Note: the PDK is modified. The flow below ran on ASAP7 with modified .lib files, in which the cells' delays, pin capacitances and power were randomly rescaled. The results are therefore not those of the original ASAP7. The other PDK files (.lef, .gds, wire RC) are unchanged.

`src/rtl/mult_rr_sched_pkg.sv`:
```
// mult_rr_sched_pkg: shared state encoding and requester ids for the round-robin multiplier scheduler
package mult_rr_sched_pkg;
    localparam logic [1:0] ST_IDLE = 2'd0;
    localparam logic [1:0] ST_MUL  = 2'd1;
    localparam logic [1:0] ST_DONE = 2'd2;
    localparam logic ID_0 = 1'b0;
    localparam logic ID_1 = 1'b1;
    typedef enum logic [1:0] {IDLE = ST_IDLE, MUL = ST_MUL, DONE = ST_DONE} state_t;
endpackage

```
`src/rtl/mult_rr_sched_if.sv`:
```
// mult_rr_sched_if: requester, consumer and status signals of the shared multiplier
interface mult_rr_sched_if #(parameter int w = 4);
    logic req0, req1, ack, gnt0, gnt1, busy, done, res_id;
    logic [w-1:0] a0, b0, a1, b1;
    logic [2*w-1:0] res;
    modport master (output req0, a0, b0, req1, a1, b1, ack,
                    input gnt0, gnt1, busy, done, res_id, res);
    modport slave (input req0, a0, b0, req1, a1, b1, ack,
                   output gnt0, gnt1, busy, done, res_id, res);
endinterface

```
`src/rtl/mult_rr_sched_mult_pipe.sv`:
```
// mult_pipe: unsigned w x w product registered through LAT stages
module mult_pipe #(parameter int w = 4, parameter int LAT = 2) (
    input  logic           clk,
    input  logic           rst_b,
    input  logic [w-1:0]   a,
    input  logic [w-1:0]   b,
    output logic [2*w-1:0] p
);
    logic [2*w-1:0] st [LAT];
    always_ff @(posedge clk) begin
        if (!rst_b) begin
            for (int i = 0; i < LAT; i++) st[i] <= '0;
        end else begin
            st[0] <= (2*w)'(a) * (2*w)'(b);
            for (int i = 1; i < LAT; i++) st[i] <= st[i-1];
        end
    end
    assign p = st[LAT-1];
endmodule

```
`src/rtl/mult_rr_sched.sv`:
```
// mult_rr_sched: round-robin arbiter sharing one LAT-cycle multiplier between two requesters
module mult_rr_sched import mult_rr_sched_pkg::*; #(parameter int w = 4, parameter int LAT = 2) (
    input logic           clk,
    input logic           rst_b,
    mult_rr_sched_if.slave bus
);
    localparam int CW = LAT > 1 ? $clog2(LAT) : 1;
    state_t state, nxt;
    logic rr, win, win_q, accept;
    logic [CW-1:0] cnt;
    logic [2*w-1:0] prod;
    assign accept = state == IDLE && (bus.req0 || bus.req1);
    // on contention the requester not served last wins; a lone requester always wins
    assign win = (bus.req0 && bus.req1) ? ~rr : bus.req1;
    assign bus.busy = state != IDLE;
    // the winner's product enters the pipe on the accepting edge and emerges LAT-1 edges later
    mult_pipe #(.w(w), .LAT(LAT)) u_pipe (
        .clk(clk),
        .rst_b(rst_b),
        .a(win ? bus.a1 : bus.a0),
        .b(win ? bus.b1 : bus.b0),
        .p(prod)
    );
    always_ff @(posedge clk) begin
        if (!rst_b) state <= IDLE;
        else state <= nxt;
    end
    always_comb begin
        nxt = state;
        nxt = accept ? MUL :
              (state == MUL && cnt == '0) ? DONE :
              (state == DONE && bus.ack) ? IDLE : state;
    end
    always_ff @(posedge clk) begin
        if (!rst_b) begin
            rr <= ID_1;
            win_q <= ID_0;
            cnt <= '0;
            bus.gnt0 <= 1'b0;
            bus.gnt1 <= 1'b0;
            bus.done <= 1'b0;
            bus.res <= '0;
            bus.res_id <= ID_0;
        end else begin
            bus.gnt0 <= accept && win == ID_0;
            bus.gnt1 <= accept && win == ID_1;
            if (accept) begin
                rr <= win;
                win_q <= win;
                cnt <= CW'(LAT - 1);
            end else if (state == MUL) begin
                cnt <= cnt - 1'b1;
            end
            if (state == MUL && cnt == '0) begin
                bus.res <= prod;
                bus.res_id <= win_q;
                bus.done <= 1'b1;
            end else if (state == DONE && bus.ack) begin
                bus.done <= 1'b0;
            end
        end
    end
endmodule

```
`src/flat_wrapper.sv`:
```
// flat-port wrapper written by rule: the top's interface ports become plain ports
module mult_rr_sched_flat import mult_rr_sched_pkg::*;
#(parameter int w = 4, parameter int LAT = 2)
  (clk, rst_b, bus_req0, bus_a0, bus_b0, bus_req1, bus_a1, bus_b1, bus_ack, bus_gnt0, bus_gnt1, bus_busy, bus_done, bus_res_id, bus_res);
  mult_rr_sched_if #(.w(w)) bus_i ();
  input logic clk;
  input logic rst_b;
  input wire logic [$bits(bus_i.req0)-1:0] bus_req0;
  input wire logic [$bits(bus_i.a0)-1:0] bus_a0;
  input wire logic [$bits(bus_i.b0)-1:0] bus_b0;
  input wire logic [$bits(bus_i.req1)-1:0] bus_req1;
  input wire logic [$bits(bus_i.a1)-1:0] bus_a1;
  input wire logic [$bits(bus_i.b1)-1:0] bus_b1;
  input wire logic [$bits(bus_i.ack)-1:0] bus_ack;
  output wire logic [$bits(bus_i.gnt0)-1:0] bus_gnt0;
  output wire logic [$bits(bus_i.gnt1)-1:0] bus_gnt1;
  output wire logic [$bits(bus_i.busy)-1:0] bus_busy;
  output wire logic [$bits(bus_i.done)-1:0] bus_done;
  output wire logic [$bits(bus_i.res_id)-1:0] bus_res_id;
  output wire logic [$bits(bus_i.res)-1:0] bus_res;
  assign bus_i.req0 = bus_req0;
  assign bus_i.a0 = bus_a0;
  assign bus_i.b0 = bus_b0;
  assign bus_i.req1 = bus_req1;
  assign bus_i.a1 = bus_a1;
  assign bus_i.b1 = bus_b1;
  assign bus_i.ack = bus_ack;
  assign bus_gnt0 = bus_i.gnt0;
  assign bus_gnt1 = bus_i.gnt1;
  assign bus_busy = bus_i.busy;
  assign bus_done = bus_i.done;
  assign bus_res_id = bus_i.res_id;
  assign bus_res = bus_i.res;
  mult_rr_sched #(.w(w), .LAT(LAT)) u_core (.clk(clk), .rst_b(rst_b), .bus(bus_i));
endmodule
```
`config.mk`:
```
export PLATFORM = asap7
export DESIGN_NAME = mult_rr_sched_flat
export DESIGN_NICKNAME = d
export VERILOG_FILES = /design/src/rtl/mult_rr_sched_pkg.sv /design/src/rtl/mult_rr_sched_if.sv /design/src/rtl/mult_rr_sched_mult_pipe.sv /design/src/rtl/mult_rr_sched.sv /design/src/flat_wrapper.sv
export SDC_FILE = /design/constraint.sdc
export NUM_CORES = 1
export LEC_CHECK = 0
export BC_NLDM_LIB_FILES = /design/modified/asap7sc7p5t_AO_RVT_FF_nldm_211120.lib /design/modified/asap7sc7p5t_INVBUF_RVT_FF_nldm_220122.lib /design/modified/asap7sc7p5t_OA_RVT_FF_nldm_211120.lib /design/modified/asap7sc7p5t_SIMPLE_RVT_FF_nldm_211120.lib /design/modified/asap7sc7p5t_SEQ_RVT_FF_nldm_220123.lib
export BUFFER_PORTS_ARGS = -buffer_cell BUFx3_ASAP7_75t_R
export CAP_MARGIN = 30
export CELL_PAD_IN_SITES_DETAIL_PLACEMENT = 1
export CELL_PAD_IN_SITES_GLOBAL_PLACEMENT = 2
export CORE_ASPECT_RATIO = 2
export CORE_UTILIZATION = 40
export CORNER = BC
export DETAILED_ROUTE_END_ITERATION = 10
export PLACE_DENSITY_LB_ADDON = 0.15
export SYNTH_ARGS = -nofsm -noshare
export SYNTH_HDL_FRONTEND = slang
export SYNTH_SLANG_ARGS = --single-unit
```
`constraint.sdc`:
```
# times in ps, capacitances in fF
create_clock -name clk -period 424 [get_ports clk]
set_input_delay 21.2 -clock clk [delete_from_list [all_inputs] [get_ports clk]]
set_output_delay 21.2 -clock clk [all_outputs]
set_load 3 [all_outputs]
```
`asap7_excerpts/config.mk`:
```
# Excerpt of asap7/config.mk
# A value set with ?= is a default, which the design's own settings replace.
export DONT_USE_CELLS          = *x1p*_ASAP7* *xp*_ASAP7*
export DONT_USE_CELLS          += SDF* ICG*
export PLACE_DENSITY ?= 0.60
export MIN_ROUTING_LAYER       ?= M2
export MIN_CLK_ROUTING_LAYER   ?= M4
export MAX_ROUTING_LAYER       ?= M7
```
`asap7_excerpts/tech.lef`:
```
# Excerpt of asap7/lef/asap7_tech_1x_201209.lef
LAYER M1
  TYPE ROUTING ;
  DIRECTION VERTICAL ;
  PITCH 0.036 ;
  WIDTH 0.018 ;
END M1
LAYER M2
  TYPE ROUTING ;
  DIRECTION HORIZONTAL ;
  WIDTH 0.018 ;
  PITCH 0.045 0.036 ;
END M2
LAYER M3
  TYPE ROUTING ;
  DIRECTION VERTICAL ;
  PITCH 0.036 ;
  WIDTH 0.018 ;
END M3
LAYER M4
  TYPE ROUTING ;
  DIRECTION HORIZONTAL ;
  PITCH 0.048 ;
  WIDTH 0.024 ;
END M4
LAYER M5
  TYPE ROUTING ;
  DIRECTION VERTICAL ;
  PITCH 0.048 ;
  WIDTH 0.024 ;
END M5
LAYER M6
  TYPE ROUTING ;
  DIRECTION HORIZONTAL ;
  PITCH 0.064 ;
  WIDTH 0.032 ;
END M6
LAYER M7
  TYPE ROUTING ;
  DIRECTION VERTICAL ;
  PITCH 0.064 ;
  WIDTH 0.032 ;
  TYPE ROUTING ;
  DIRECTION VERTICAL ;
END M7
# Excerpt of asap7/lef/asap7sc7p5t_28_R_1x_220121a.lef
SITE asap7sc7p5t
  CLASS CORE ;
  SIZE 0.054 BY 0.270 ;
END asap7sc7p5t
```
`asap7_excerpts/setRC.tcl`:
```
# Excerpt of asap7/setRC.tcl
# kohm/um and fF/um, for estimates until the routed wires are extracted.
set_layer_rc -layer M2 -resistance 4.62311E-02 -capacitance 1.84542E-01
set_layer_rc -layer M3 -resistance 3.63251E-02 -capacitance 1.53955E-01
set_layer_rc -layer M4 -resistance 2.03083E-02 -capacitance 1.89434E-01
set_layer_rc -layer M5 -resistance 1.93005E-02 -capacitance 1.71593E-01
set_layer_rc -layer M6 -resistance 1.18619E-02 -capacitance 1.76146E-01
set_layer_rc -layer M7 -resistance 1.25311E-02 -capacitance 1.47030E-01
set_wire_rc -signal -resistance 3.23151E-02 -capacitance 1.73323E-01
set_wire_rc -clock -resistance 5.13971E-02 -capacitance 1.44549E-01
```
`asap7_excerpts/modified/cells.lib`:
```
/* modified .lib (not the original values) */
/* Excerpt of the modified library that the flow read. Cells: for some kinds of gate, the type with
   the most instances after synthesis of the first run. Some cells of the worst setup path after
   synthesis of the first run are included. Delay tables are given for some arcs of that path, cut
   to the rows and columns near its slews and loads. Of an arc's conditions, only those that set its
   delay on the path are kept. Further tables are examples, with their first few index points only.
   Units and nominal conditions, the same in each file, are given once. Other cells, attributes and
   tables are omitted. */
/* /design/modified/asap7sc7p5t_AO_RVT_FF_nldm_211120.lib (modified) */
library (asap7sc7p5t_AO_RVT_FF_nldm_211120) {
  delay_model : table_lookup;
  capacitive_load_unit (1,ff);
  leakage_power_unit : "1pW";
  time_unit : "1ps";
  voltage_unit : "1V";
  nom_voltage : 0.77;
  lu_table_template (delay_template_7x7_x1) {
    variable_1 : input_net_transition;
    variable_2 : total_output_net_capacitance;
  }
  cell (AO21x1_ASAP7_75t_R) {
    area : 0.08748;
    leakage_power () {
      value : 86.936;
    }
    pin (Y) {
      direction : output;
      function : "(A1 * A2) + (B)";
      max_capacitance : 46.08;
      timing () {
        related_pin : "B";
        timing_sense : positive_unate;
        timing_type : combinational;
        when : "(!A1 * A2)";
        cell_fall (delay_template_7x7_x1) {
          index_1 ("5, 10");
          index_2 ("2.88, 5.76, 11.52");
          values ( \
            "17.8171, 23.6975, 35.0868", \
            "18.7566, 24.646, 36.0412" \
          );
        }
      }
    }
    pin (A1) {
      direction : input;
      capacitance : 0.576607;
      rise_capacitance : 0.576607;
      fall_capacitance : 0.568785;
    }
    pin (A2) {
      direction : input;
      capacitance : 0.589781;
      rise_capacitance : 0.589781;
      fall_capacitance : 0.589621;
    }
    pin (B) {
      direction : input;
      capacitance : 0.590051;
      rise_capacitance : 0.582941;
      fall_capacitance : 0.590051;
    }
  }
}
/* /design/modified/asap7sc7p5t_INVBUF_RVT_FF_nldm_220122.lib (modified) */
library (asap7sc7p5t_INVBUF_RVT_FF_nldm_211120) {
  lu_table_template (delay_template_7x7_x1) {
    variable_1 : input_net_transition;
    variable_2 : total_output_net_capacitance;
  }
  cell (BUFx2_ASAP7_75t_R) {
    area : 0.0729;
    leakage_power () {
      value : 137.426;
    }
    pin (Y) {
      direction : output;
      function : "A";
      max_capacitance : 92.16;
      timing () {
        related_pin : "A";
        timing_sense : positive_unate;
        timing_type : combinational;
        cell_fall (delay_template_7x7_x1) {
          index_1 ("5, 10, 20, 40, 80");
          index_2 ("2.88, 5.76");
          values ( \
            "9.98752, 12.4294", \
            "11.0369, 13.46", \
            "13.0428, 15.4677", \
            "16.1685, 18.6761", \
            "20.5235, 23.1001" \
          );
        }
      }
    }
    pin (A) {
      direction : input;
      capacitance : 0.54819;
      rise_capacitance : 0.54819;
      fall_capacitance : 0.547871;
    }
  }
  cell (INVx1_ASAP7_75t_R) {
    area : 0.04374;
    leakage_power () {
      value : 39.4656;
    }
    pin (Y) {
      direction : output;
      function : "!A";
      max_capacitance : 46.08;
      timing () {
        related_pin : "A";
        timing_sense : negative_unate;
        timing_type : combinational;
        cell_fall (delay_template_7x7_x1) {
          index_1 ("20, 40");
          index_2 ("2.88, 5.76");
          values ( \
            "12.6358, 18.6993", \
            "16.451, 23.9799" \
          );
        }
      }
    }
    pin (A) {
      direction : input;
      capacitance : 0.676879;
      rise_capacitance : 0.676841;
      fall_capacitance : 0.676879;
    }
  }
}
/* /design/modified/asap7sc7p5t_OA_RVT_FF_nldm_211120.lib (modified) */
library (asap7sc7p5t_OA_RVT_FF_nldm_211120) {
  lu_table_template (delay_template_7x7_x1) {
    variable_1 : input_net_transition;
    variable_2 : total_output_net_capacitance;
  }
  power_lut_template (power_template_7x7_x1) {
    variable_1 : input_transition_time;
    variable_2 : total_output_net_capacitance;
  }
  cell (OA211x2_ASAP7_75t_R) {
    area : 0.11664;
    leakage_power () {
      value : 136.239;
    }
    pin (Y) {
      direction : output;
      function : "(A1 * B * C) + (A2 * B * C)";
      max_capacitance : 92.16;
      internal_power () {
        related_pin : "C";
        when : "(!A1 * A2 * B)";
        rise_power (power_template_7x7_x1) {
          index_1 ("5, 10");
          index_2 ("1.44, 2.88, 5.76");
          values ( \
            "0.29992, 0.307761, 0.319828", \
            "0.297139, 0.304714, 0.316886" \
          );
        }
      }
    }
    pin (A1) {
      direction : input;
      capacitance : 0.497873;
      rise_capacitance : 0.493708;
      fall_capacitance : 0.497873;
    }
    pin (A2) {
      direction : input;
      capacitance : 0.524785;
      rise_capacitance : 0.524462;
      fall_capacitance : 0.524785;
    }
    pin (B) {
      direction : input;
      capacitance : 0.402056;
      rise_capacitance : 0.402056;
      fall_capacitance : 0.395868;
    }
    pin (C) {
      direction : input;
      capacitance : 0.41148;
      rise_capacitance : 0.41148;
      fall_capacitance : 0.404011;
    }
  }
  cell (OA21x2_ASAP7_75t_R) {
    area : 0.10206;
    pin (Y) {
      direction : output;
      function : "(A1 * B) + (A2 * B)";
      max_capacitance : 92.16;
      timing () {
        related_pin : "A1";
        timing_sense : positive_unate;
        timing_type : combinational;
        cell_fall (delay_template_7x7_x1) {
          index_1 ("10, 20");
          index_2 ("1.44, 2.88");
          values ( \
            "12.6389, 14.3753", \
            "14.1783, 15.9092" \
          );
        }
      }
    }
    pin (A1) {
      direction : input;
      capacitance : 0.568888;
      rise_capacitance : 0.56131;
      fall_capacitance : 0.568888;
    }
    pin (A2) {
      direction : input;
      capacitance : 0.596611;
      rise_capacitance : 0.596611;
      fall_capacitance : 0.596547;
    }
    pin (B) {
      direction : input;
      capacitance : 0.585415;
      rise_capacitance : 0.585415;
      fall_capacitance : 0.578912;
    }
  }
}
/* /design/modified/asap7sc7p5t_SIMPLE_RVT_FF_nldm_211120.lib (modified) */
library (asap7sc7p5t_SIMPLE_RVT_FF_nldm_250407) {
  lu_table_template (delay_template_7x7) {
    variable_1 : input_net_transition;
    variable_2 : total_output_net_capacitance;
  }
  power_lut_template (power_template_7x7) {
    variable_1 : input_transition_time;
    variable_2 : total_output_net_capacitance;
  }
  cell (AND2x2_ASAP7_75t_R) {
    area : 0.08748;
    cell_leakage_power : 77.6811;
    leakage_power () {
      value : 77.6811;
    }
    pin (Y) {
      direction : output;
      function : "(A * B)";
      max_capacitance : 92.16;
      timing () {
        related_pin : "B";
        timing_sense : positive_unate;
        timing_type : combinational;
        cell_fall (delay_template_7x7) {
          index_1 ("10, 20");
          index_2 ("1.44, 2.88");
          values ( \
            "15.8829, 18.1712", \
            "19.145, 21.4177" \
          );
        }
      }
      internal_power () {
        related_pin : "B";
        rise_power (power_template_7x7) {
          index_1 ("5, 10, 20");
          index_2 ("1.44, 2.88");
          values ( \
            "0.398457, 0.411763", \
            "0.392432, 0.404063", \
            "0.38485, 0.392044" \
          );
        }
      }
    }
    pin (A) {
      direction : input;
      capacitance : 0.605114;
      rise_capacitance : 0.605114;
      fall_capacitance : 0.593033;
    }
    pin (B) {
      direction : input;
      capacitance : 0.617402;
      rise_capacitance : 0.616469;
      fall_capacitance : 0.617402;
    }
  }
  cell (FAx1_ASAP7_75t_R) {
    area : 0.20412;
    pin (CON) {
      direction : output;
      function : "(!A * !B) + (!A * !CI) + (!B * !CI)";
      max_capacitance : 46.08;
      timing () {
        related_pin : "A";
        timing_sense : negative_unate;
        timing_type : combinational;
        when : "(B * !CI)";
        cell_rise (delay_template_7x7) {
          index_1 ("5, 10, 20");
          index_2 ("1.44, 2.88");
          values ( \
            "10.5173, 14.9286", \
            "11.3239, 15.7482", \
            "12.7854, 17.2209" \
          );
        }
      }
    }
    pin (SN) {
      direction : output;
      function : "(A * B * !CI) + (A * !B * CI) + (!A * B * CI) + (!A * !B * !CI)";
      max_capacitance : 46.08;
    }
    pin (A) {
      direction : input;
      capacitance : 1.90025;
      rise_capacitance : 1.90025;
      fall_capacitance : 1.8985;
    }
    pin (B) {
      direction : input;
      capacitance : 2.08504;
      rise_capacitance : 2.082;
      fall_capacitance : 2.08504;
    }
    pin (CI) {
      direction : input;
      capacitance : 1.5357;
      rise_capacitance : 1.53361;
      fall_capacitance : 1.5357;
    }
  }
  cell (MAJx2_ASAP7_75t_R) {
    area : 0.13122;
    cell_leakage_power : 178.717;
    leakage_power () {
      value : 178.717;
    }
    pin (Y) {
      direction : output;
      function : "(A * B) + (A * C) + (B * C)";
      max_capacitance : 92.16;
    }
    pin (A) {
      direction : input;
      capacitance : 0.613883;
      rise_capacitance : 0.613883;
      fall_capacitance : 0.613598;
    }
    pin (B) {
      direction : input;
      capacitance : 1.16315;
      rise_capacitance : 1.15287;
      fall_capacitance : 1.16315;
    }
    pin (C) {
      direction : input;
      capacitance : 1.00167;
      rise_capacitance : 0.999294;
      fall_capacitance : 1.00167;
    }
  }
  cell (NAND2x1_ASAP7_75t_R) {
    area : 0.08748;
    cell_leakage_power : 119.027;
    leakage_power () {
      value : 119.027;
    }
    pin (Y) {
      direction : output;
      function : "(!A) + (!B)";
      max_capacitance : 46.08;
      timing () {
        related_pin : "A";
        timing_sense : negative_unate;
        timing_type : combinational;
        cell_rise (delay_template_7x7) {
          index_1 ("5, 10, 20");
          index_2 ("0.72, 1.44");
          values ( \
            "8.99573, 11.3184", \
            "10.897, 13.2335", \
            "14.2614, 17.0414" \
          );
        }
      }
    }
    pin (A) {
      direction : input;
      capacitance : 1.20846;
      rise_capacitance : 1.20846;
      fall_capacitance : 1.17075;
    }
    pin (B) {
      direction : input;
      capacitance : 1.21022;
      rise_capacitance : 1.20841;
      fall_capacitance : 1.21022;
    }
  }
  cell (NOR2x1_ASAP7_75t_R) {
    area : 0.08748;
    cell_leakage_power : 36.6983;
    leakage_power () {
      value : 36.6983;
    }
    pin (Y) {
      direction : output;
      function : "(!A * !B)";
      max_capacitance : 46.08;
      timing () {
        related_pin : "A";
        timing_sense : negative_unate;
        timing_type : combinational;
        cell_rise (delay_template_7x7) {
          index_1 ("5, 10, 20");
          index_2 ("0.72, 1.44");
          values ( \
            "6.38392, 8.16131", \
            "7.53061, 9.36473", \
            "9.00791, 11.1947" \
          );
        }
      }
    }
    pin (A) {
      direction : input;
      capacitance : 1.37269;
      rise_capacitance : 1.32647;
      fall_capacitance : 1.37269;
    }
    pin (B) {
      direction : input;
      capacitance : 1.39128;
      rise_capacitance : 1.39128;
      fall_capacitance : 1.38881;
    }
  }
  cell (OR3x1_ASAP7_75t_R) {
    area : 0.08748;
    cell_leakage_power : 86.64;
    leakage_power () {
      value : 86.64;
    }
    pin (Y) {
      direction : output;
      function : "(A) + (B) + (C)";
      max_capacitance : 46.08;
      timing () {
        related_pin : "A";
        timing_sense : positive_unate;
        timing_type : combinational;
        cell_rise (delay_template_7x7) {
          index_1 ("5, 10, 20");
          index_2 ("0.72, 1.44, 2.88");
          values ( \
            "9.98553, 12.0661, 15.9658", \
            "11.3922, 13.4754, 17.3826", \
            "13.3136, 15.4268, 19.3875" \
          );
        }
      }
    }
    pin (A) {
      direction : input;
      capacitance : 0.634084;
      rise_capacitance : 0.634084;
      fall_capacitance : 0.632893;
    }
    pin (B) {
      direction : input;
      capacitance : 0.594791;
      rise_capacitance : 0.583416;
      fall_capacitance : 0.594791;
    }
    pin (C) {
      direction : input;
      capacitance : 0.62688;
      rise_capacitance : 0.614168;
      fall_capacitance : 0.62688;
    }
  }
  cell (XNOR2x1_ASAP7_75t_R) {
    area : 0.17496;
    pin (Y) {
      direction : output;
      function : "(A * B) + (!A * !B)";
      max_capacitance : 46.08;
      timing () {
        related_pin : "B";
        timing_sense : positive_unate;
        timing_type : combinational;
        when : "A";
        cell_rise (delay_template_7x7) {
          index_1 ("10, 20, 40, 80");
          index_2 ("0.72, 1.44, 2.88, 5.76");
          values ( \
            "14.4851, 15.8546, 18.1904, 22.2649", \
            "16.121, 17.5051, 19.8593, 23.9425", \
            "18.5437, 19.9542, 22.3577, 26.5302", \
            "22.0415, 23.492, 25.9753, 30.2011" \
          );
        }
      }
    }
    pin (A) {
      direction : input;
      capacitance : 2.0679;
      rise_capacitance : 2.01299;
      fall_capacitance : 2.0679;
    }
    pin (B) {
      direction : input;
      capacitance : 2.09007;
      rise_capacitance : 2.07249;
      fall_capacitance : 2.09007;
    }
  }
  cell (XNOR2x2_ASAP7_75t_R) {
    area : 0.16038;
    cell_leakage_power : 163.627;
    leakage_power () {
      value : 163.627;
    }
    pin (Y) {
      direction : output;
      function : "(A * B) + (!A * !B)";
      max_capacitance : 92.16;
    }
    pin (A) {
      direction : input;
      capacitance : 1.33116;
      rise_capacitance : 1.32327;
      fall_capacitance : 1.33116;
    }
    pin (B) {
      direction : input;
      capacitance : 1.24764;
      rise_capacitance : 1.24764;
      fall_capacitance : 1.12941;
    }
  }
}
/* /design/modified/asap7sc7p5t_SEQ_RVT_FF_nldm_220123.lib (modified) */
library (asap7sc7p5t_SEQ_RVT_FF_nldm_220123) {
  lu_table_template (delay_template_7x7) {
    variable_1 : input_net_transition;
    variable_2 : total_output_net_capacitance;
  }
  power_lut_template (passive_power_template_7x1) {
    variable_1 : input_transition_time;
  }
  cell (DFFHQNx1_ASAP7_75t_R) {
    area : 0.2916;
    leakage_power () {
      value : 188.373;
    }
    pin (QN) {
      direction : output;
      function : "IQN";
      max_capacitance : 46.08;
      timing () {
        related_pin : "CLK";
        timing_sense : non_unate;
        timing_type : rising_edge;
        cell_fall (delay_template_7x7) {
          index_1 ("5, 10");
          index_2 ("2.88, 5.76");
          values ( \
            "36.5776, 44.3744", \
            "37.9236, 45.7195" \
          );
        }
      }
    }
    pin (CLK) {
      direction : input;
      capacitance : 0.495909;
      rise_capacitance : 0.491577;
      fall_capacitance : 0.495909;
      internal_power () {
        when : "(!D * !QN)";
        fall_power (passive_power_template_7x1) {
          index_1 ("5, 10");
          values ( \
            "0.671543, 0.666122" \
          );
        }
      }
    }
    pin (D) {
      direction : input;
      capacitance : 0.590282;
      rise_capacitance : 0.590282;
      fall_capacitance : 0.588293;
    }
    ff (IQN,IQNN) {
      clocked_on : "CLK";
      next_state : "!D";
    }
  }
}
```
# results with the modified .lib
# == The excerpt's cells in the synthesized netlist of the first run ==
# synth_cells_by_type
cell,n,area_um2
DFFHQNx1,33,9.623
AND2x2,32,2.799
OA211x2,23,2.683
INVx1,19,0.831
AO21x1,16,1.400
NOR2x1,16,1.400
NAND2x1,14,1.225
BUFx2,14,1.021
OA21x2,9,0.919
XNOR2x2,8,1.283
XNOR2x1,4,0.700
MAJx2,4,0.525
FAx1,3,0.612
OR3x1,2,0.175
types not in the excerpt (15),38,4.578
all cells,235,29.772

# == Cell delays on the worst setup path before layout of the first run ==
# No wires, ideal clock.
# synth_launch
path_kind,register -> register
launch_clock_arrival_ps,0.0
# synth_arcs
cell,arc,edge_in_out,input_slew_ps,fanout,load_fF,cell_delay_ps,out_arrival_ps
DFFHQNx1,CLK->QN,rise->fall,0.0,5,3.17,36.0,36.0
BUFx2,A->Y,fall->fall,23.0,10,5.12,15.4,51.4
OA21x2,A1->Y,fall->fall,10.3,1,0.55,11.6,63.0
BUFx2,A->Y,fall->fall,4.1,8,5.48,12.0,75.0
AND2x2,B->Y,fall->fall,10.6,1,0.59,14.7,89.8
AO21x1,B->Y,fall->fall,5.4,4,3.62,19.4,109.2
AND2x2,A->Y,fall->fall,17.6,1,1.90,20.1,129.3
FAx1,A->CON,fall->rise,8.7,2,2.49,14.3,143.6
INVx1,A->Y,rise->fall,25.6,3,3.83,15.8,159.5
XNOR2x1,A->Y,fall->rise,20.9,2,3.40,18.6,178.0
XNOR2x1,B->Y,rise->rise,26.4,3,3.97,22.2,200.3
XNOR2x1,A->Y,rise->rise,29.3,1,2.07,21.4,221.7
XNOR2x1,B->Y,rise->rise,21.5,1,1.16,17.1,238.8
AND2x4,B->Y,rise->rise,14.3,1,0.59,14.9,253.8
# synth_capture
arrival_ps,253.8
required_ps,410.9
setup_slack_ps,157.1

# results with the modified .lib
==> flow_metrics.py, run 1 <==
metrics = {
    "detailed_routing": {
        "route.m4.wl_um": 24,
        "vias_per_cell": 5.62,
        "vias": 1956,
        "drc": 0,
        "wl_per_cell_um": 1.58,
        "dr.pass1.iters": 4,
        "ant_nets": 0,
        "wl_m2_um": 154,
        "finalWirelength_um": 549,
        "wl_m3_um": 347,
        "drtIter0Drc": 19,
    },
    "worst_setup_path": {
        "end_kind": "register",
        "worstSetupStartpointType": "register",
        "crit_fanout": 21,
        "arrival_ps": 345,
        "crit_type": "register to register",
        "required_ps": 445,
    },
    "power_and_ir_drop": {
        "leakagePower_nw": 27.4,
        "comb_power_share": 0.400,
        "switchingPower_uw": 120,
        "vdd_drop_max_mv": 1.58,
        "seqPwrFrac": 0.405,
        "swShare": 0.338,
        "power_frac_clock": 0.195,
        "powerDensity_nw_per_um2": 10200,
        "intPower_uw": 236,
    },
    "yosys": {
        "syn_nets": 259,
        "yosysMostFrequentCell": "DFFHQNx1",
        "synth_area_um2": 29.8,
        "yosys_warnings": 1,
        "synth_top_area_cell": "DFFHQNx1",
        "seq_area_frac_synth": 0.323,
        "synth_cell_type_count": 29,
        "syn_avg_cell_area_um2": 0.127,
        "synth_top_area_share": 0.323,
        "synth-compound-area-share": 0.242,
        "ys.flop_type": "DFFHQNx1",
        "synth_fa_ha_area_frac": 0.0382,
        "async_flop_share": 0,
        "synth_seq_cells": 33,
        "postSynthCellCount": 235,
        "synth_area_leaders": "DFFHQNx1 32%, AND2x2 9.4%, OA211x2 9.0%, AO21x1 4.7%, NOR2x1 4.7%",
        "synth-xor-area-share": 0.0881,
        "synth_comb_area_leader": "compound AO/OA/AOI/OAI gates",
        "synthTopCellsByCount": "33 x DFFHQNx1, 32 x AND2x2, 23 x OA211x2",
        "synthSimpleGateAreaFrac": 0.238,
    },
    "job": {
        "maxCapViolations": 0,
    },
    "floorplanning": {
        "die_h_um": 14.2,
        "num_io_pins": 34,
        "rows": 44,
        "die_width_um": 8.10,
        "core-area_um2": 71.9,
        "dieArea_um2": 115,
        "start_util": 0.414,
    },
    "timing": {
        "drv_slew": 0,
        "fmax_mhz": 3080,
        "hold_violations": 0,
        "fin_crit_sh": 0.766,
        "final-setup-viol-count": 0,
        "max_slew.worst_pin.slew_ps": 129,
        "post-route-min-period_ps": 325,
        "slew_headroom": 0.596,
        "finalClockSkew_ps": 1.61,
        "whs_ps": 8.82,
        "tns_ps": 0,
        "rsz0062_at_grt": "no",
    },
    "clock_network": {
        "postCtsSetupBuffers": 0,
        "cts.sinks": 33,
        "root_buffer": "BUFx4",
        "cts_hold_buf": 0,
        "cts_tree": "done",
        "clk_pin_slew_ps": 10,
        "insertion_delay_ps": 26,
        "cts_buffer_depth": 2,
        "numCtsBuffers": 5,
        "cts_max_level": 2,
        "postCtsResizedCells": 0,
    },
    "placement": {
        "gp_congestion": 0.543,
        "dp_hpwl_um": 464,
        "portBuffers": 33,
        "dp.cells": 340,
    },
    "global_routing": {
        "track_usage": 0.0652,
        "grt_pass1_wl_um": 921,
        "grt_pass1_vias": 2052,
        "grt_overflow": 0,
        "grt_max_degree": 24,
    },
    "cells_and_area": {
        "drive_gt1_frac": 0.488,
        "multi_input_area_um2": 18.1,
        "nNetsFinal": 283,
        "syn2layout_area_growth_pct": 17.0,
        "final_cells": 348,
        "antenna_cells": 0,
        "nFillCells": 514,
        "seqCellArea_um2": 9.62,
    },
    "status": {
        "status": "finished, final reports clean",
    },
    "worst_hold_path": {
        "hold_path_class": "primary input to register",
    },
}
## worst max-delay path, stage by stage, from the launching register on
cell	delay [ps]
DFFHQNx1	54
OAI21x1	45
AOI21x1	20
XOR2x2	28
XNOR2x2	24
FAx1	37
INVx1	16
FAx1	17
OA211x2	23
OR3x1	24
AND3x1	15
OA21x2	11
## logic make-up after synthesis
family | after synthesis
adders and majority gates | 7
and+or+nand+nor | 77
xor gates and xnor gates | 16
AOI/OAI and AO/OA | 66
DFF | 33
buffers and inverters | 36
## layout by cell type (no fill, tap or decap)
cell type  Yosys  layout
AND2x2        32      32
AND2x4         2       2
AND3x1         5       5
AND4x1         2       2
AO211x2        1       1
AO21x1        16      16
AO21x2         1       1
AO32x1         1       1
AOI21x1       11      11
BUFx3          2      33
BUFx4          0       5
BUFx4f         0       2
DFFHQNx1      33      33
FAx1           3       3
INVx1         19      19
INVx2          1       2
MAJx2          4       4
NAND2x1       14      14
NAND2x2        1       1
NAND3x1        1       1
NOR2x1        16      16
NOR3x1         1       1
OA211x2       23      23
OA21x2         9       9
OAI21x1        4       4
OR3x1          2       2
OR4x1          1       1
XNOR2x1        4       4
XNOR2x2        8       8
XOR2x2         4       4
## flip-flops by register name (all words and copies together), names as in the netlist
name,cells
u_core.bus.gnt1,1
u_core.win_q,1
u_core.u_pipe.st,16
u_core.cnt,1
u_core.rr,1
u_core.bus.res_id,1
u_core.bus.res,8
u_core.bus.gnt0,1
u_core.state,2
u_core.bus.done,1
## path summary, 6_finish.rpt
check / from / to / slack (ps) / depth (start not counted)
setup / recovery: u_core.rr / u_core.u_pipe.st[0][6] / 99 / 11
hold / removal: bus_ack / u_core.state[1] / 9 / 3
setup reg to reg: u_core.rr / u_core.u_pipe.st[0][6] / 99 / 11
hold reg to reg: u_core.u_pipe.st[0][5] / u_core.u_pipe.st[1][5] / 29 / 1
## metal layers
| metal | track usage | part of all wire | vias up |
|---|---|---|---|
| M1 | - | - | 816 |
| M2 | 0.0923 | 0.28 | 1057 |
| M3 | 0.169 | 0.63 | 63 |
| M4 | 0.0171 | 0.044 | 20 |
| M5 | 0.0332 | 0.042 | 0 |
| M6 | 0 | 0 | 0 |
| M7 | 0 | 0 | - |
## area by class of cell
type                    instances  share of cell area
clock buffers                   7              0.0213
clock inverters                 1             0.00167
inverters                      20              0.0255
multi-input cells             166               0.519
flip-flops and latches         33               0.276
well taps                      88              0.0737
repair buffers                 33              0.0829
## power by group through the flow
stage / registers, mW / clock network [mW] / logic [mW]
6_report: 0.144 / 0.0694 / 0.143
5_1_grt: 0.145 / 0.0756 / 0.150
4_1_cts: 0.144 / 0.0714 / 0.144
3_5_place_dp: 0.147 / 0 / 0.144
3_3_place_gp: 0.147 / 0 / 0.143
2_1_floorplan: 0.143 / 0 / 0.127
## metrics by stage
| step | utilization | total power, mW | instance area [µm²] | setup WS (ps) |
|---|---|---|---|---|
| after global placement | 0.474 | 0.290 | 34.0 | 106 |
| final | 0.485 | 0.356 | 34.8 | 99.3 |
| after global routing | 0.485 | 0.370 | 34.8 | 87.5 |
| after CTS | 0.485 | 0.360 | 34.8 | 100 |
| after floorplan | - | 0.270 | 29.8 | 157 |
| after detailed placement | 0.474 | 0.291 | 34.0 | 101 |
(Power assumes the default switching activity.)
==> run 2, diff against run 1 <==
--- a/config.mk
+++ b/config.mk
@@ -11,7 +11,7 @@
 export CELL_PAD_IN_SITES_DETAIL_PLACEMENT = 1
 export CELL_PAD_IN_SITES_GLOBAL_PLACEMENT = 2
 export CORE_ASPECT_RATIO = 2
-export CORE_UTILIZATION = 40
+export CORE_UTILIZATION = 37
 export CORNER = BC
 export DETAILED_ROUTE_END_ITERATION = 10
 export PLACE_DENSITY_LB_ADDON = 0.15
==> constraint.sdc (replaced) <==
# times in ps, capacitances in fF
create_clock -name clk -period 337 [get_ports clk]
set_input_delay 16.85 -clock clk [delete_from_list [all_inputs] [get_ports clk]]
set_output_delay 16.85 -clock clk [all_outputs]
set_load 3 [all_outputs]
# results with the modified .lib
==> run 2 against run 1 <==
Combinational power increased by 30%; worst setup slack got worse by 50 ps; utilization decreased by 3.4 points; count of clock-buffer cells in the layout unchanged; final cell count increased by 1.7%; hold slack got worse by 4.2 ps; critical path depth increased by 2; fmax increased by 13%; via count decreased by 0.77%; first-iteration DRC count decreased by 11%; clock power increased by 15%; register-to-register slack got worse by 50 ps; largest power group is now combinational cells; highest routed layer unchanged.
==> flow_metrics.py, run 2 (same netlist as run 1, synthesis figures left out) <==
metrics = {
    "global_routing": {
        "grt_max_degree": 24,
        "track_usage": 0.0651,
        "grt_pass1_vias": 2084,
        "grt_pass1_wl_um": 968,
        "grt_overflow": 0,
    },
    "power_and_ir_drop": {
        "switchingPower_uw": 150,
        "powerDensity_nw_per_um2": 12700,
        "power_frac_clock": 0.179,
        "seqPwrFrac": 0.403,
        "leakagePower_nw": 27.7,
        "swShare": 0.336,
        "vdd_drop_max_mv": 1.85,
        "comb_power_share": 0.418,
        "intPower_uw": 295,
    },
    "clock_network": {
        "cts.sinks": 33,
        "postCtsSetupBuffers": 0,
        "root_buffer": "BUFx4",
        "clk_pin_slew_ps": 9,
        "cts_hold_buf": 0,
        "cts_max_level": 2,
        "numCtsBuffers": 5,
        "cts_tree": "done",
        "cts_buffer_depth": 2,
        "postCtsResizedCells": 0,
        "insertion_delay_ps": 25,
    },
    "timing": {
        "finalClockSkew_ps": 1.18,
        "final-setup-viol-count": 0,
        "fmax_mhz": 3480,
        "post-route-min-period_ps": 287,
        "hold_violations": 0,
        "drv_slew": 0,
        "fin_crit_sh": 0.852,
        "tns_ps": 0,
        "setup_ws_ps": 49.8,
        "slew_headroom": 0.598,
        "max_slew.worst_pin.slew_ps": 129,
        "rsz0062_at_grt": "no",
    },
    "floorplanning": {
        "rows": 46,
        "num_io_pins": 34,
        "start_util": 0.383,
        "core-area_um2": 77.8,
        "dieArea_um2": 122,
        "die_h_um": 14.7,
        "die_width_um": 8.34,
    },
    "worst_setup_path": {
        "required_ps": 357,
        "end_kind": "register",
        "worstSetupStartpointType": "register",
        "crit_fanout": 14,
        "arrival_ps": 307,
        "crit_type": "register to register",
    },
    "detailed_routing": {
        "drc": 0,
        "finalWirelength_um": 586,
        "vias": 1941,
        "drtIter0Drc": 17,
        "wl_per_cell_um": 1.66,
        "dr.pass1.iters": 2,
        "vias_per_cell": 5.48,
        "ant_nets": 0,
    },
    "status": {
        "status": "finished, final reports clean",
    },
    "cells_and_area": {
        "syn2layout_area_growth_pct": 17.9,
        "final_cell_mix": "36 x BUFx3, 33 x DFFHQNx1, 32 x AND2x2",
        "final_cells": 354,
        "seqCellArea_um2": 9.62,
        "reg_top3": "u_core.u_pipe.st (16), u_core.bus.res (8), u_core.state (2)",
        "nFillCells": 530,
        "nNetsFinal": 286,
        "drive_gt1_frac": 0.492,
        "top_register": "u_core.u_pipe.st",
        "mostFrequentLayoutCell": "BUFx3",
        "multi_input_area_um2": 18.1,
        "antenna_cells": 0,
        "largest_register_ffs": 16,
    },
    "placement": {
        "dp.cells": 347,
        "pre_cts_ws_ps": 51.2,
        "dp_hpwl_um": 504,
        "portBuffers": 33,
        "gp_congestion": 0.556,
    },
    "job": {
        "maxCapViolations": 0,
    },
    "worst_hold_path": {
        "hold_path_class": "primary input to register",
    },
}
[run 2: cell types whose count changed in the layout (fill, tap and decap cells not counted), sizes merged]
| cell | change |
|---|---|
| BUF | +3 |
| INV | -1 |
[run 2: layout make-up]
cell class                      count  share of cell area
Timing Repair Buffer               36              0.0897
Multi-Input combinational cell    166               0.515
Sequential cell                    33               0.274
Tap cell                           92              0.0764
Inverter                           20              0.0253
Clock buffer                        7              0.0199
[run 2: path summary, 6_finish.rpt]
kind,from,to,slack [ps],cells after the start
worst min-delay path,rst_b,u_core.cnt,5,2
worst min register to register,u_core.u_pipe.st[0][6],u_core.u_pipe.st[1][6],30,1
worst max-delay path,u_core.rr,u_core.u_pipe.st[0][6],50,13
worst max register to register,u_core.rr,u_core.u_pipe.st[0][6],50,13
[run 2: metrics by stage]
stage | power, mW | utilization | hold slack, ps | cell area (µm²)
after floorplan | 0.340 | - | 17.5 | 29.8
after global placement | 0.369 | 0.442 | 30.2 | 34.4
after detailed placement | 0.370 | 0.442 | 30.5 | 34.4
after CTS | 0.449 | 0.451 | 4.67 | 35.1
after global routing | 0.461 | 0.451 | 4.87 | 35.1
final | 0.445 | 0.451 | 4.59 | 35.1
[run 2: power groups by stage]
| stage | registers [mW] | clock network, mW | logic (mW) |
|---|---|---|---|
| global placement | 0.183 | 0 | 0.186 |
| detailed placement | 0.183 | 0 | 0.187 |
| floorplan | 0.180 | 0 | 0.160 |
| global route | 0.181 | 0.0859 | 0.195 |
| finish | 0.180 | 0.0796 | 0.186 |
| CTS | 0.180 | 0.0821 | 0.187 |
[run 2: metal layers]
layer | wire length, µm | vias up | global-route usage
M5 | 21 | 0 | 0.0276
M2 | 153 | 1044 | 0.0905
M6 | 0 | 0 | 0
M1 | - | 820 | -
M3 | 379 | 60 | 0.172
M4 | 31 | 17 | 0.0180
M7 | 0 | - | 0
[run 2: worst max-delay path, cell delays in order, from the launching register on]
cell	delay (ps)
DFFHQNx1	31
BUFx3	13
OAI21x1	19
BUFx3	18
AND2x2	15
AO21x1	19
AND2x2	20
FAx1	38
INVx1	16
FAx1	16
OA211x2	22
OR3x1	24
AND3x1	15
OA21x2	11
==> run 3, diff against run 2 <==
--- a/config.mk
+++ b/config.mk
@@ -11,8 +11,9 @@
 export CELL_PAD_IN_SITES_DETAIL_PLACEMENT = 1
 export CELL_PAD_IN_SITES_GLOBAL_PLACEMENT = 2
 export CORE_ASPECT_RATIO = 2
-export CORE_UTILIZATION = 37
+export CORE_UTILIZATION = 38
 export CORNER = BC
+export CTS_BUF_LIST = BUFx8_ASAP7_75t_R
 export DETAILED_ROUTE_END_ITERATION = 10
 export PLACE_DENSITY_LB_ADDON = 0.15
 export SYNTH_ARGS = -nofsm -noshare
# results with the modified .lib
==> run 3 against run 2 <==
Worst setup slack got worse by 8.3 ps; count of clock-buffer cells in the layout is 1 lower; combinational power decreased by 3%; register-to-register slack worse by 8 ps; via count about the same; wire length fell by 7.7%; non-clock buffer count is 2 lower; final area is 0.96% higher; total power increased by 8.1%; critical endpoint unchanged.
==> flow_metrics.py, run 3 (same netlist as run 1, synthesis figures left out) <==
metrics = {
    "cells_and_area": {
        "largest_register_ffs": 16,
        "syn2layout_area_growth_pct": 19.1,
        "mostFrequentLayoutCell": "BUFx3",
        "drive_gt1_frac": 0.490,
        "final_util": 0.460,
        "nFillCells": 525,
        "reg_top3": "u_core.u_pipe.st (16), u_core.bus.res (8), u_core.state (2)",
        "final_cell_mix": "34 x BUFx3, 33 x DFFHQNx1, 32 x AND2x2",
        "top_register": "u_core.u_pipe.st",
        "nNetsFinal": 284,
        "antenna_cells": 0,
    },
    "timing": {
        "final-setup-viol-count": 0,
        "drv_slew": 0,
        "rsz0062_at_grt": "no",
        "post-route-min-period_ps": 296,
        "tns_ps": 0,
        "hold_violations": 0,
        "fmax_mhz": 3380,
        "fin_crit_sh": 0.877,
        "slew_headroom": 0.596,
        "max_slew.worst_pin.slew_ps": 129,
        "finalClockSkew_ps": 0.918,
    },
    "clock_network": {
        "cts.sinks": 33,
        "cts_max_level": 2,
        "clk_pin_slew_ps": 7,
        "cts_buffer_depth": 2,
        "postCtsSetupBuffers": 0,
        "insertion_delay_ps": 22,
        "numCtsBuffers": 5,
        "cts_tree": "done",
        "postCtsResizedCells": 0,
        "root_buffer": "BUFx8",
        "cts_hold_buf": 0,
    },
    "global_routing": {
        "grt_pass1_vias": 2067,
        "track_usage": 0.0601,
        "grt_overflow": 0,
        "grt_pass1_wl_um": 933,
        "grt_max_degree": 24,
    },
    "worst_hold_path": {
        "hold_path_class": "primary input to register",
    },
    "worst_setup_path": {
        "end_kind": "register",
        "arrival_ps": 313,
        "crit_fanout": 18,
        "worstSetupStartpointType": "register",
        "required_ps": 354,
        "crit_type": "register to register",
    },
    "detailed_routing": {
        "finalWirelength_um": 541,
        "wl_m3_um": 302,
        "vias_per_cell": 5.50,
        "route.m4.wl_um": 22,
        "wl_per_cell_um": 1.53,
        "drc": 0,
        "ant_nets": 0,
        "wl_m2_um": 193,
        "vias": 1942,
        "drtIter0Drc": 76,
        "dr.pass1.iters": 3,
    },
    "floorplanning": {
        "num_io_pins": 34,
        "die_width_um": 8.26,
        "start_util": 0.386,
        "core-area_um2": 77.1,
        "die_h_um": 14.5,
        "rows": 46,
        "dieArea_um2": 120,
    },
    "power_and_ir_drop": {
        "switchingPower_uw": 157,
        "powerDensity_nw_per_um2": 13600,
        "comb_power_share": 0.374,
        "swShare": 0.326,
        "seqPwrFrac": 0.380,
        "intPower_uw": 324,
        "power_frac_clock": 0.246,
        "vdd_drop_max_mv": 2.89,
        "leakagePower_nw": 28.2,
    },
    "status": {
        "status": "finished, final reports clean",
    },
    "placement": {
        "portBuffers": 33,
        "gp_congestion": 0.493,
        "dp_hpwl_um": 444,
    },
    "job": {
        "maxCapViolations": 0,
    },
}
## run 3: cell count changes in the layout (fill, tap and decap cells not counted), sizes merged
cell | before | now
BUF | 43 | 40
INV | 20 | 22
## run 3: power by group through the flow
stage	sequential, mW	combinational [mW]	clock (mW)
after detailed placement	0.186	0.182	0
final	0.183	0.180	0.118
after global placement	0.185	0.181	0
after global routing	0.184	0.190	0.124
after floorplan	0.180	0.160	0
after CTS	0.183	0.182	0.121
## run 3: worst paths after layout
check | from | to | slack [ps] | depth (start not counted)
min reg2reg | u_core.u_pipe.st[0][1] | u_core.u_pipe.st[1][1] | 30 | 1
min | bus_ack | u_core.state[1] | 8 | 3
max | u_core.rr | u_core.u_pipe.st[0][6] | 41 | 12
max reg2reg | u_core.rr | u_core.u_pipe.st[0][6] | 41 | 12
## run 3: per-stage QoR
step           worst slack (ps)  hold WS (ps)  area [µm²]  power [mW]  std cells
2_1_floorplan              70.1          17.5        29.8       0.340        235
3_3_place_gp               47.7          31.3        34.2       0.367        345
3_5_place_dp               42.1          30.7        34.2       0.367        345
4_1_cts                    43.0          7.88        35.4       0.486        353
5_1_grt                    26.6          8.07        35.4       0.498        353
6_report                   41.4          8.08        35.4       0.481        353
## run 3: metal layers
metal  up-vias  GRT usage  share of wire
M1         816          -              -
M2        1053      0.113           0.36
M3          43      0.136           0.56
M4          30     0.0224          0.041
M5           0     0.0169          0.043
M6           0          0              0
M7           -          0              0
## run 3: critical path: stages, from the launching register on
cell and delay [ps]:
DFFHQNx1 53, OAI21x1 15, BUFx3 17, AND2x2 18, AO21x1 20, AND2x2 20
FAx1 37, INVx1 16, FAx1 16, OA211x2 22, OR3x1 24, AND3x1 15
OA21x2 11
## run 3: area by class of cell
cell class	count	area, µm²	area share
repair buffers	34	2.97	0.0839
multi-input cells	166	18.1	0.510
well taps	92	2.68	0.0757
clock inverters	2	0.160	0.00452
inverters	20	0.889	0.0251
flip-flops and latches	33	9.62	0.271
clock buffers	6	1.05	0.0296
